### src/rtl/rx_ctrl_pkg.sv
// rx_ctrl_pkg: state encoding and default widths shared by rx_burst_ctrl and its output register
package rx_ctrl_pkg;
    typedef enum logic [1:0] {
        ST_IDLE  = 2'd0,
        ST_RUN   = 2'd1,
        ST_DRAIN = 2'd2,
        ST_HDR   = 2'd3
    } state_t;
    localparam int LEN_W_DEF = 16;
    localparam int CNT_W_DEF = 16;
    localparam int HDR_W     = 64;
endpackage

### src/rtl/rx_out_reg.sv
// rx_out_reg: one-entry valid/ready output register; a load during accept replaces the word in place
module rx_out_reg
    import rx_ctrl_pkg::*;
(
    input  logic             Clk,
    input  logic             Rst_n,
    input  logic             load,
    input  logic [HDR_W-1:0] ld_data,
    input  logic             ld_sop,
    input  logic             ld_eop,
    input  logic             ready,
    output logic [HDR_W-1:0] q_data,
    output logic             q_valid,
    output logic             q_sop,
    output logic             q_eop
);
    always_ff @(posedge Clk) begin
        if (!Rst_n) begin
            q_data  <= '0;
            q_valid <= 1'b0;
            q_sop   <= 1'b0;
            q_eop   <= 1'b0;
        end else if (load) begin
            q_data  <= ld_data;
            q_valid <= 1'b1;
            q_sop   <= ld_sop;
            q_eop   <= ld_eop;
        end else if (ready & q_valid) begin
            q_valid <= 1'b0;
        end
    end
endmodule

### src/rtl/rx_burst_ctrl.sv
// rx_burst_ctrl: frames receiver sample words into sop/eop bursts of cfg_len words, dropping samples while blocked.
// Define RX_TIMESTAMP_EN to prefix each burst with a 64-bit sample-count header word.
module rx_burst_ctrl
    import rx_ctrl_pkg::*;
#(
    parameter int LEN_W = LEN_W_DEF,
    parameter int CNT_W = CNT_W_DEF
) (
    input  logic             Clk,
    input  logic             Rst_n,
    input  logic             cfg_start,
    input  logic             cfg_stop,
    input  logic [LEN_W-1:0] cfg_len,
    input  logic             cfg_continuous,
    input  logic [63:0]      smp_data,
    input  logic             smp_valid,
    output logic [63:0]      m_data,
    output logic             m_valid,
    input  logic             m_ready,
    output logic             m_sop,
    output logic             m_eop,
    output logic             busy,
    output logic [CNT_W-1:0] drop_cnt,
    output logic [CNT_W-1:0] burst_cnt
);
    state_t           state, state_nx;
    logic [LEN_W-1:0] len, wcnt;
    logic             cont, stop_pending;
    logic             free, start_ok, load_pay, last, load, drop, ld_sop;
    logic [HDR_W-1:0] ld_data;

    assign free     = !m_valid | m_ready;
    assign start_ok = (state == ST_IDLE) & cfg_start & (cfg_len != '0);
    assign load_pay = smp_valid & (state == ST_RUN) & free;
    assign last     = wcnt == len - 1'b1;
    assign busy     = state != ST_IDLE;

`ifdef RX_TIMESTAMP_EN
    localparam state_t ST_BEGIN = ST_HDR;
    logic [HDR_W-1:0] ts_cnt;
    logic             load_hdr;

    assign load_hdr = (state == ST_HDR) & free;
    assign load     = load_pay | load_hdr;
    // Every sample seen in HDR is lost: either it collides with the header load or the register is blocked.
    assign drop     = smp_valid & ((state == ST_HDR) | ((state == ST_RUN) & !free));
    assign ld_data  = load_hdr ? ts_cnt : smp_data;
    assign ld_sop   = load_hdr;

    always_ff @(posedge Clk) begin
        if (!Rst_n) ts_cnt <= '0;
        else if (smp_valid) ts_cnt <= ts_cnt + 1'b1;
    end
`else
    localparam state_t ST_BEGIN = ST_RUN;

    assign load    = load_pay;
    assign drop    = smp_valid & (state == ST_RUN) & !free;
    assign ld_data = smp_data;
    assign ld_sop  = wcnt == '0;
`endif

    always_comb begin
        state_nx = state;
        unique case (state)
            ST_IDLE:  if (start_ok) state_nx = ST_BEGIN;
`ifdef RX_TIMESTAMP_EN
            ST_HDR:   if (free) state_nx = ST_RUN;
`endif
            ST_RUN:   if (load_pay & last) state_nx = (cont & !stop_pending & !cfg_stop) ? ST_BEGIN : ST_DRAIN;
            ST_DRAIN: if (m_valid & m_ready) state_nx = ST_IDLE;
            default:  state_nx = ST_IDLE;
        endcase
    end

    always_ff @(posedge Clk) begin
        if (!Rst_n) begin
            state        <= ST_IDLE;
            len          <= '0;
            cont         <= 1'b0;
            stop_pending <= 1'b0;
            wcnt         <= '0;
            drop_cnt     <= '0;
            burst_cnt    <= '0;
        end else begin
            state <= state_nx;
            if (start_ok) begin
                len          <= cfg_len;
                cont         <= cfg_continuous;
                stop_pending <= cfg_stop;
                wcnt         <= '0;
                drop_cnt     <= '0;
                burst_cnt    <= '0;
            end else begin
                if (cfg_stop & busy & (state != ST_DRAIN)) stop_pending <= 1'b1;
                if (load_pay) wcnt <= last ? '0 : wcnt + 1'b1;
                if (load_pay & last) burst_cnt <= burst_cnt + 1'b1;
                if (drop & ~&drop_cnt) drop_cnt <= drop_cnt + 1'b1;
            end
        end
    end

    rx_out_reg u_out (
        .Clk     (Clk),
        .Rst_n   (Rst_n),
        .load    (load),
        .ld_data (ld_data),
        .ld_sop  (ld_sop),
        .ld_eop  (load_pay & last),
        .ready   (m_ready),
        .q_data  (m_data),
        .q_valid (m_valid),
        .q_sop   (m_sop),
        .q_eop   (m_eop)
    );
endmodule

### config.mk
export PLATFORM = asap7
export DESIGN_NAME = rx_burst_ctrl
export DESIGN_NICKNAME = d
export VERILOG_FILES = /design/src/rtl/rx_ctrl_pkg.sv /design/src/rtl/rx_out_reg.sv /design/src/rtl/rx_burst_ctrl.sv
export SDC_FILE = /design/constraint.sdc
export NUM_CORES = 1
export LEC_CHECK = 0
export ABC_AREA = 1
export ABC_CLOCK_PERIOD_IN_PS = 1245
export BUFFER_PORTS_ARGS = -buffer_cell BUFx2_ASAP7_75t_R
export CORE_MARGIN = 2
export CORE_UTILIZATION = 40
export CORNER = WC
export CTS_BUF_LIST = BUFx8_ASAP7_75t_R
export DETAILED_ROUTE_END_ITERATION = 7
export PLACE_DENSITY = 0.63
export SLEW_MARGIN = 40
export SYNTH_ARGS = -nofsm -noshare
export SYNTH_HDL_FRONTEND = slang
export SYNTH_SLANG_ARGS = --single-unit
### constraint.sdc
# times in ps, capacitances in fF
create_clock -name Clk -period 1245 [get_ports Clk]
set_input_delay 124.5 -clock Clk [delete_from_list [all_inputs] [get_ports Clk]]
set_output_delay 124.5 -clock Clk [all_outputs]
set_load 1 [all_outputs]
======== Word-level counts from Yosys, hierarchy flattened ========
Index checks and enable logic that the tools add are counted.
storage, ports and cells
  output and inout bits ................... 100
  bits in registers ....................... 135
  bits of input ports ..................... 87
  word-level logic and storage cells ...... 60
cells by class
  bitwise logic cells ..................... 14
  reductions and logical operators ........ 14
  $add $sub $neg .......................... 4
  equal/unequal tests ..................... 7
  multiplexer cells ....................... 10
operator list
  cell                                                 count
  adder 16 x 1 -> 16 bit, second input constant        3
  equality test 16 bit                                 1
  zero test 16 bit                                     1
  two-way mux 16 bit                                   1
  AND reduction 16 bit                                 1
  nonzero test 16 bit                                  1
  subtractor 16 x 1 -> 16 bit, second input constant   1
  bitwise AND 1 bit                                    12
  two-way mux 2 bit                                    4
  != test 2 bit, second input constant                 3
  case mux 2 bit (3 select lines)                      1
  nonzero test 2 bit                                   3
  zero test 1 bit                                      5
  two-way mux 1 bit                                    4
  AND reduction 3 bit                                  1
  equality test 2 x 1 -> 1 bit, second input constant  1
  equality test 2 bit, second input constant           1
  zero test 2 bit                                      1
  != test 2 x 1 -> 1 bit, second input constant        1
  OR reduction 2 bit                                   1
  NOT 1 bit                                            1
  bitwise OR 1 bit                                     1

======== Longest topological paths before layout ========
Gate-level depths: netlist of run 1.
  word-level depth ........................ 6
  mapped depth ............................ 14
  gate-level depth less buffers ........... 12

======== Hierarchy ========
A second synthesis of run 1 with hierarchy kept.
second synthesis, totals
  cell total of the unflattened synthesis .. 986
  area, all modules ....................... 121.160 µm²
by module, submodules not included
  module         cells an instance  area an instance (µm²)  sequential area each (µm²)  times used
  rx_burst_ctrl  628                76.778                  19.829                      1
  rx_out_reg     358                44.382                  19.537                      1

======== Worst setup path after synthesis of run 1 ========
Ideal clock, no wire load.
  kind .................................... register to register
  start point ............................. register len[0]
  end point ............................... register wcnt[12]
  buffers on the path ..................... 1
  data arrival time ....................... 518.4 ps
  clock period less this slack ............ 546.4 ps
  library setup time ...................... 28.1 ps
  required time ........................... 1,216.9 ps
  cell stages (with the launch flop) ...... 13
  slack ................................... 698.6 ps
  cell sequence ........................... DFFHQNx1 -> NAND2x2 -> NOR2x2 -> XOR2x2 -> NAND2x1 -> NAND2x1 -> NOR2x1 -> NAND2x1 -> NOR2x1 -> NAND3x2 -> BUFx6f -> AND3x1 -> AND2x2
on the way
  longest elaborated chain between the ends .. 3
ends and longest elaborated chain
  what                         line                 source
  start: declaration           rx_burst_ctrl.sv:27  logic [LEN_W-1:0] len, wcnt;
  start signal: assignment     rx_burst_ctrl.sv:88  len <= cfg_len;
  subtractor 16 x 1 -> 16 bit  rx_burst_ctrl.sv:35  assign last = wcnt == len - 1'b1;
  equality test 16 bit         rx_burst_ctrl.sv:35
  two-way mux 16 bit           rx_burst_ctrl.sv:96  if (load_pay) wcnt <= last ? '0 : wcnt + 1'b1;
  end signal: assignment       rx_burst_ctrl.sv:96
  end: declaration             rx_burst_ctrl.sv:27
No other way between the ends.
A chain may end at the register's enable or synchronous reset.

======== Final worst setup path of run 1 ========
  start point ............................. register state[1]
  end point ............................... register wcnt[12]
on the way
  longest elaborated chain between the ends .. 4
  elaborated cells on any way between the ends .. 7
  those cells by class .................... eq/ne: 1; bitwise: 4; reduce/logical: 2
ends and longest elaborated chain
  what                                 line                 source
  start: declaration                   rx_burst_ctrl.sv:26  state_t state, state_nx;
  start signal: assignment             rx_burst_ctrl.sv:86  state <= state_nx;
  zero test 2 bit                      rx_burst_ctrl.sv:33  assign start_ok = (state == ST_IDLE) & cfg_start & (cfg_len != '0);
  bitwise AND 1 bit (2 in a row)       rx_burst_ctrl.sv:33
  OR reduction 2 bit (no source line)  --
Several ways; a longest one is shown, not always the timed one.

==> impl_metrics.json, run 1 <==
{
  "cts-hold-fix-buffers": 0,
  "highest_layer": "M6",
  "grt_setup_unrepaired": "false",
  "detail_route.wl_per_cell_um": 2.081,
  "timing.final.hold_violations": 0,
  "vias": 7447,
  "drt_wl_total_um": 2410,
  "fp-row-count": 60,
  "postCtsResizedCells": 0,
  "timing.setup.critical_path_class": "flip-flop to flip-flop",
  "detail_route.first_pass.iterations": 4,
  "worstSkewPairLatency_ps": 92,
  "routed-wl-m4_um": 224,
  "final_cell_mix": "BUFx2 (187), DFFHQNx1 (135), OA21x2 (133)",
  "number_of_nets_at_the_end_of_the_flow": 1112,
  "timing.max_slew.rel_slack": 0.4240,
  "instances_no_fill": 1158,
  "power.density_mw_per_mm2": 2297,
  "clock_power_share": 0.329,
  "clkSlewWorstSetupHoldPaths_ps": 32,
  "synth_area_per_cell_um2": 0.1248,
  "intPower_w": 0.0001979,
  "finalWeightedCongestion": 0.5651,
  "start_util": 0.4088,
  "timing.critical_path.slowest_stage_cell": "AND3x1",
  "num_io_pins": 187,
  "tritoncts.num_buffers": 17,
  "place.detailed.instances": 1124,
  "filler_cell_count": 1407,
  "pwr-share-comb": 0.265,
  "setup.worst_path.start": "state[1]",
  "dp_hpwl_um": 1891,
  "synth.yosys.seq_area_share": 0.3633,
  "antenna_cells_inserted": 0,
  "synth_warnings": 1,
  "floorplan.die.height_um": 20.46,
  "leakagePower_nw": 1690,
  "layout_worst_path_cycle_share": 0.5586,
  "arrival_ps": 765,
  "post_syn_area_um2": 108.4,
  "switching_share": 0.3263,
  "max_stage_delay_ps": 106,
  "floorplan.core_area_um2": 265.1,
  "post_cts.repair.setup_buffers": 0,
  "grt_max_degree": 53,
  "grt_pass1_vias": 7143,
  "postRouteAntennaNets": 0,
  "netlist-cell-type-count": 35,
  "power.share.sequential": 0.406,
  "area.growth.synth_to_final_pct": 19.01,
  "finalCriticalPeriod_ps": 695.5,
  "fmax_ghz": 1.438,
  "setup-tns-final_ps": 0,
  "crit_fanout": 12,
  "route.layer.m2.wl_um": 849,
  "syn-instance-count": 868,
  "report.final.setup_viol": 0,
  "post_synthesis_register_bit_count": 135,
  "outcome": "completed",
  "timing_worst_slew_pin_value_ps": 184.3,
  "setup.worst_path.start_class": "flip-flop",
  "die_width_um": 20.46,
  "remaining_drc_errors": 0,
  "detail_route.iter0.violations": 148,
  "ctsHtreeMaxLevel": 4,
  "via_per_inst": 6.431,
  "root_buffer": "BUFx8",
  "clkSinkCount": 135,
  "max-clock-path-buffers": 2,
  "dieArea_um2": 418.5,
  "globalRoute.totalOverflow": 0,
  "critPathRequiredTime_ps": 1315,
  "critical_path.endpoint_type": "flip-flop",
  "final.setup_skew_ps": 8.087,
  "maxcap_viol_count": 0,
  "irDropWorstVdd_uv": 1274,
  "drv_slew": 0,
  "power.net_switching_w": 0.00009664,
  "cp_common_cell": "AND3x1",
  "r2r_start": "state[1]",
  "hold_path.startpoint": "smp_data[38]",
  "first_pass_grt_wire_length_um": 3726,
  "cts_tree": "done",
  "worstHoldPathType": "input pin to flip-flop",
  "final_layout_size_suffix_gt1_frac": 0.4701,
  "globalRouteTotalUtil": 0.06992,
  "worstPathCellList": "INVx1 > NOR2x1 > AND3x1 > BUFx4 > AND2x2 > NAND2x1 > NOR2x1 > AND3x1 > AND3x1 > NAND3x1 > NAND2x1 > AND2x2",
  "route.m3.wl_um": 1143,
  "syn_nets": 955,
  "layout_commonest_cell": "BUFx2",
  "place.port_buffers": 186
}
final timing paths:
check,cells after the start,to,slack [ps]
hold / removal,2,u_out.q_data[38],64
setup reg to reg,12,wcnt[12],550
hold reg to reg,1,drop_cnt[14],81
setup / recovery,12,wcnt[12],550
state kept, by name, summed over array words and instances (netlist names):
name,flops
stop_pending,1
state,2
u_out.q_valid,1
cont,1
len,16
u_out.q_eop,1
wcnt,16
u_out.q_data,64
drop_cnt,16
burst_cnt,16
u_out.q_sop,1
power by group through the flow:
stage / combinational (W) / sequential [W] / clock (W)
4_1_cts: 0.0000786 / 0.000120 / 0.0000986
5_1_grt: 0.0000831 / 0.000121 / 0.000102
3_5_place_dp: 0.0000783 / 0.000124 / 0
3_3_place_gp: 0.0000779 / 0.000124 / 0
6_report: 0.0000786 / 0.000120 / 0.0000974
2_1_floorplan: 0.0000644 / 0.000123 / 0
cell usage after synthesis, drive strengths merged:
cell    number  area (um^2)
AOI21       41        4.782
NAND2      106        9.739
INV        145        6.619
BUF         58        4.666
DFFHQN     135        39.37
AND2        25        2.245
XNOR2        4       0.6415
NAND3       25        4.141
AND5         2       0.2333
AOI211       6        1.050
AO22         1       0.1312
OA211       19        2.216
OA21       133        13.57
OAI21        8       0.9331
OR3          3       0.2624
OR4          6       0.6124
AND4         6       0.6124
OR2          6       0.5540
AO21        20        1.750
NOR2        49        4.695
XOR2        40        6.415
AND3        24        2.158
NOR3         6       0.9623
critical path, delay by kind of cell, from the launching register on:
| family | cells | cell delay, ps |
|---|---|---|
| DFF | 1 | 101 |
| buffers and inverters | 2 | 129 |
| and+or+nand+nor | 10 | 438 |
metal layers:
| metal | global-route usage | vias up |
|---|---|---|
| M2 | 0.1341 | 3889 |
| M5 | 0.03221 | 4 |
| M7 | 0 | - |
| M3 | 0.1395 | 338 |
| M6 | 0.001022 | 0 |
| M1 | - | 3067 |
| M4 | 0.03670 | 149 |
cell families after synthesis:
family / count (synthesis) / synth area share
compound gates: 228 / 0.2255
xor+xnor: 44 / 0.06512
buf+inv: 203 / 0.1041
flops: 135 / 0.3633
simple gates: 258 / 0.2419
metrics by stage:
step	worst slack, ps	utilization	hold WS, ps	area, um^2	total power, W
finish	549.5	0.4865	64.00	129.0	0.0002962
global route	515.6	0.4865	55.63	129.0	0.0003062
CTS	479.9	0.4847	61.04	128.5	0.0002975
detailed placement	471.1	0.4588	78.61	121.6	0.0002024
global placement	459.6	0.4574	79.57	121.2	0.0002019
floorplan	698.6	-	75.61	108.4	0.0001875
cell type report:
| class | instances | area [um^2] | area share |
|---|---|---|---|
| flip-flops and latches | 135 | 39.37 | 0.3053 |
| multi-input cells | 530 | 57.71 | 0.4475 |
| repair buffers | 196 | 14.87 | 0.1153 |
| clock buffers | 17 | 2.974 | 0.02306 |
| clock inverters | 15 | 3.878 | 0.03007 |
| well taps | 120 | 3.499 | 0.02713 |
| inverters | 145 | 6.663 | 0.05167 |
No activity file was read; power rests on OpenSTA's default activity.
==> run 2, diff against run 1 <==
--- a/config.mk
+++ b/config.mk
@@ -5,15 +5,15 @@
 export SDC_FILE = /design/constraint.sdc
 export NUM_CORES = 1
 export LEC_CHECK = 0
-export ABC_AREA = 1
-export ABC_CLOCK_PERIOD_IN_PS = 1245
+export ABC_AREA = 0
+export ABC_CLOCK_PERIOD_IN_PS = 595
 export BUFFER_PORTS_ARGS = -buffer_cell BUFx2_ASAP7_75t_R
 export CORE_MARGIN = 2
 export CORE_UTILIZATION = 40
 export CORNER = WC
 export CTS_BUF_LIST = BUFx8_ASAP7_75t_R
 export DETAILED_ROUTE_END_ITERATION = 7
-export PLACE_DENSITY = 0.63
+export PLACE_DENSITY = 0.66
 export SLEW_MARGIN = 40
 export SYNTH_ARGS = -nofsm -noshare
 export SYNTH_HDL_FRONTEND = slang
==> constraint.sdc (replaced) <==
# times in ps, capacitances in fF
create_clock -name Clk -period 595 [get_ports Clk]
set_input_delay 59.5 -clock Clk [delete_from_list [all_inputs] [get_ports Clk]]
set_output_delay 59.5 -clock Clk [all_outputs]
set_load 1 [all_outputs]
==> run 2 against run 1 <==
  * The flow now finishes with violations (negative setup slack)
  * Global-route usage is 0.31 points lower
  * Non-clock buffer count grew 33
  * Via count shrank 3.9%
  * Clock skew shrank 1.6 ps
  * Utilization decreased by 0.93 points
  * Largest cell class unchanged
==> impl_metrics.json, run 2 <==
{
  "outcome": "finished, violations left",
  "violated_checks": "negative setup slack",
  "critical_path.endpoint_type": "flip-flop",
  "place.port_buffers": 186,
  "floorplan.core_area_um2": 246.9,
  "detail_route.iter0.violations": 211,
  "final.setup.worst_slack_ps": -3.958,
  "synth.yosys.seq_area_share": 0.3918,
  "crit_fanout": 6,
  "worstSkewPairLatency_ps": 92,
  "num_io_pins": 187,
  "grt_max_degree": 66,
  "synth_warnings": 1,
  "dp_hpwl_um": 1731,
  "power_w": 0.0004957,
  "r2r_start": "len[4]",
  "number_of_nets_at_the_end_of_the_flow": 1022,
  "final_core_utilization": 0.4773,
  "arrival_ps": 669,
  "start_util": 0.4069,
  "area.growth.synth_to_final_pct": 17.30,
  "syn-instance-count": 814,
  "clkSinkCount": 135,
  "globalRoute.totalOverflow": 0,
  "leakagePower_nw": 1563,
  "cts_tree": "done",
  "ctsHtreeMaxLevel": 4,
  "detail_route.wl_per_cell_um": 2.122,
  "synth_top_flop_cell": "DFFHQNx1",
  "setup.worst_path.start": "len[4]",
  "dpl-instance-area_um2": 111.4,
  "dieArea_um2": 393.9,
  "synth.most_common_cell": "DFFHQNx1",
  "synth.top_cell.area_share": 0.3918,
  "via_per_inst": 6.727,
  "fp-row-count": 58,
  "drv_slew": 0,
  "grt_pass1_vias": 6344,
  "timing_worst_slew_pin_value_ps": 149.8,
  "finalCriticalPeriod_ps": 599.0,
  "critPathRequiredTime_ps": 665,
  "post-synth-top-area-cell": "DFFHQNx1",
  "first_pass_grt_wire_length_um": 3384,
  "postRouteAntennaNets": 0,
  "ys_async_sr_fraction": 0,
  "netlist-cell-type-count": 37,
  "power.density_mw_per_mm2": 4206,
  "largest_register": "u_out.q_data",
  "clkSlewWorstSetupHoldPaths_ps": 27,
  "grt_setup_unrepaired": "true",
  "synth_area_leaders": "DFFHQNx1 (39%), OA211x2 (11%), BUFx2 (8.6%), OR2x2 (6.8%), INVx1 (5.0%)",
  "antenna_cells_inserted": 0,
  "layout_worst_path_cycle_share": 1.007,
  "filler_cell_count": 1334,
  "setup.worst_path.start_class": "flip-flop",
  "finalInstanceArea_um2": 117.9,
  "maxcap_viol_count": 0,
  "die_width_um": 19.85,
  "m2_grt_util": 0.1592,
  "synth_area_per_cell_um2": 0.1234,
  "use_m3": 0.1129,
  "timing.max_slew.rel_slack": 0.5318,
  "route.m3.wl_um": 915,
  "final_cell_mix": "BUFx2 (215), DFFHQNx1 (135), INVx1 (114)",
  "post_syn_area_um2": 100.5,
  "timing.final.hold_violations": 0,
  "detail_route.first_pass.iterations": 4,
  "worstHoldPathType": "input pin to flip-flop",
  "setup-tns-final_ps": -6.319,
  "hold_path.startpoint": "cfg_continuous",
  "multi_input_area_um2": 46.83,
  "post_synthesis_register_bit_count": 135,
  "drt_wl_total_um": 2258,
  "route.layer.m2.wl_um": 944,
  "timing.setup.critical_path_class": "flip-flop to flip-flop",
  "place_worst_setup_slack_ps": -1.886,
  "vias": 7157,
  "report.final.setup_viol": 2,
  "synth_commonest_cells": "DFFHQNx1 (135), BUFx2 (119), INVx1 (114), OA211x2 (91), OR2x2 (78)",
  "fmax_ghz": 1.670,
  "syn_nets": 901,
  "seq_area_um2": 39.37,
  "layout_commonest_cell": "BUFx2",
  "finalWeightedCongestion": 0.5581,
  "tritoncts.num_buffers": 17,
  "irDropWorstVdd_uv": 1660,
  "largest_reg_flops": 64,
  "root_buffer": "BUFx8",
  "final_layout_size_suffix_gt1_frac": 0.5264,
  "max-clock-path-buffers": 2,
  "grt_use_m4": 0.02631,
  "routed-wl-m4_um": 219,
  "floorplan.die.height_um": 19.85,
  "remaining_drc_errors": 0,
  "gr-max-usage-layer": "M2",
  "final.setup_skew_ps": 6.454,
  "globalRouteTotalUtil": 0.06684
}
## run 2: cell types whose count changed in the layout (fill, tap and decap cells not counted), sizes merged, moves of 13 or more
cell,before,now
AND3,24,37
AOI21,41,5
BUF,213,246
INV,150,124
NAND2,106,42
NAND3,25,1
NOR2,49,11
OA21,133,11
OA211,19,91
OR2,6,79
OR3,3,23
OR5,0,15
XNOR2,4,17
XOR2,40,10
## run 2: stage by stage
stage	std cells	hold WS, ps
5_1_grt	1064	9.570
6_report	1064	16.05
4_1_cts	1059	13.60
3_5_place_dp	1027	94.89
2_1_floorplan	814	87.11
3_3_place_gp	1025	93.09
## run 2: path summary, 6_finish.rpt
| path | end | slack, ps | depth (start not counted) |
|---|---|---|---|
| setup / recovery | burst_cnt[8] | -4 | 8 |
| hold / removal | cont | 16 | 2 |
| setup reg to reg | burst_cnt[8] | -4 | 8 |
| hold reg to reg | burst_cnt[13] | 93 | 1 |
## run 2: logic make-up (layout without fill, tap and decap cells)
group / after synthesis / count (layout) / synth area share
AOI/OAI and AO/OA: 146 / 146 / 0.1707
and+or+nand+nor: 265 / 265 / 0.2500
buffers and inverters: 241 / 375 / 0.1444
DFF: 135 / 135 / 0.3918
xor gates and xnor gates: 27 / 27 / 0.04310
## run 2: layer usage
layer,part of all wire,vias to the layer above
M2,0.42,3748
M7,0,-
M3,0.41,388
M1,-,2883
M4,0.097,134
M5,0.079,4
M6,0,0
## run 2: critical path: stages (launching register included)
cell and delay (ps):
DFFHQNx1 85, AND5x2 78, AND4x2 58, XNOR2x2 58, OR5x1 66, OR5x2 107
BUFx2 45, OR4x1 61, NAND2x1 18
## run 2: power by group
part | switching, W | total, W | internal, W
registers | 0.00000392 | 0.000228 | 0.000224
logic | 0.0000346 | 0.0000782 | 0.0000425
clock network | 0.0000990 | 0.000189 | 0.0000899
total | 0.000138 | 0.000496 | 0.000357
## run 2: repair_timing
item / in CTS / in global routing
hold buffers: 0 / 0
setup endpoints to repair: 3 / 11
setup buffers: 0 / 3
pin swaps: 2 / 3
resized for setup: 2 / 2
## run 2: final cells by class
class | instances | share of cell area
Clock buffer | 17 | 0.02524
Inverter | 114 | 0.04231
Sequential cell | 135 | 0.3340
Tap cell | 116 | 0.02870
Multi-Input combinational cell | 438 | 0.3974
Clock inverter | 15 | 0.02276
Timing Repair Buffer | 229 | 0.1496
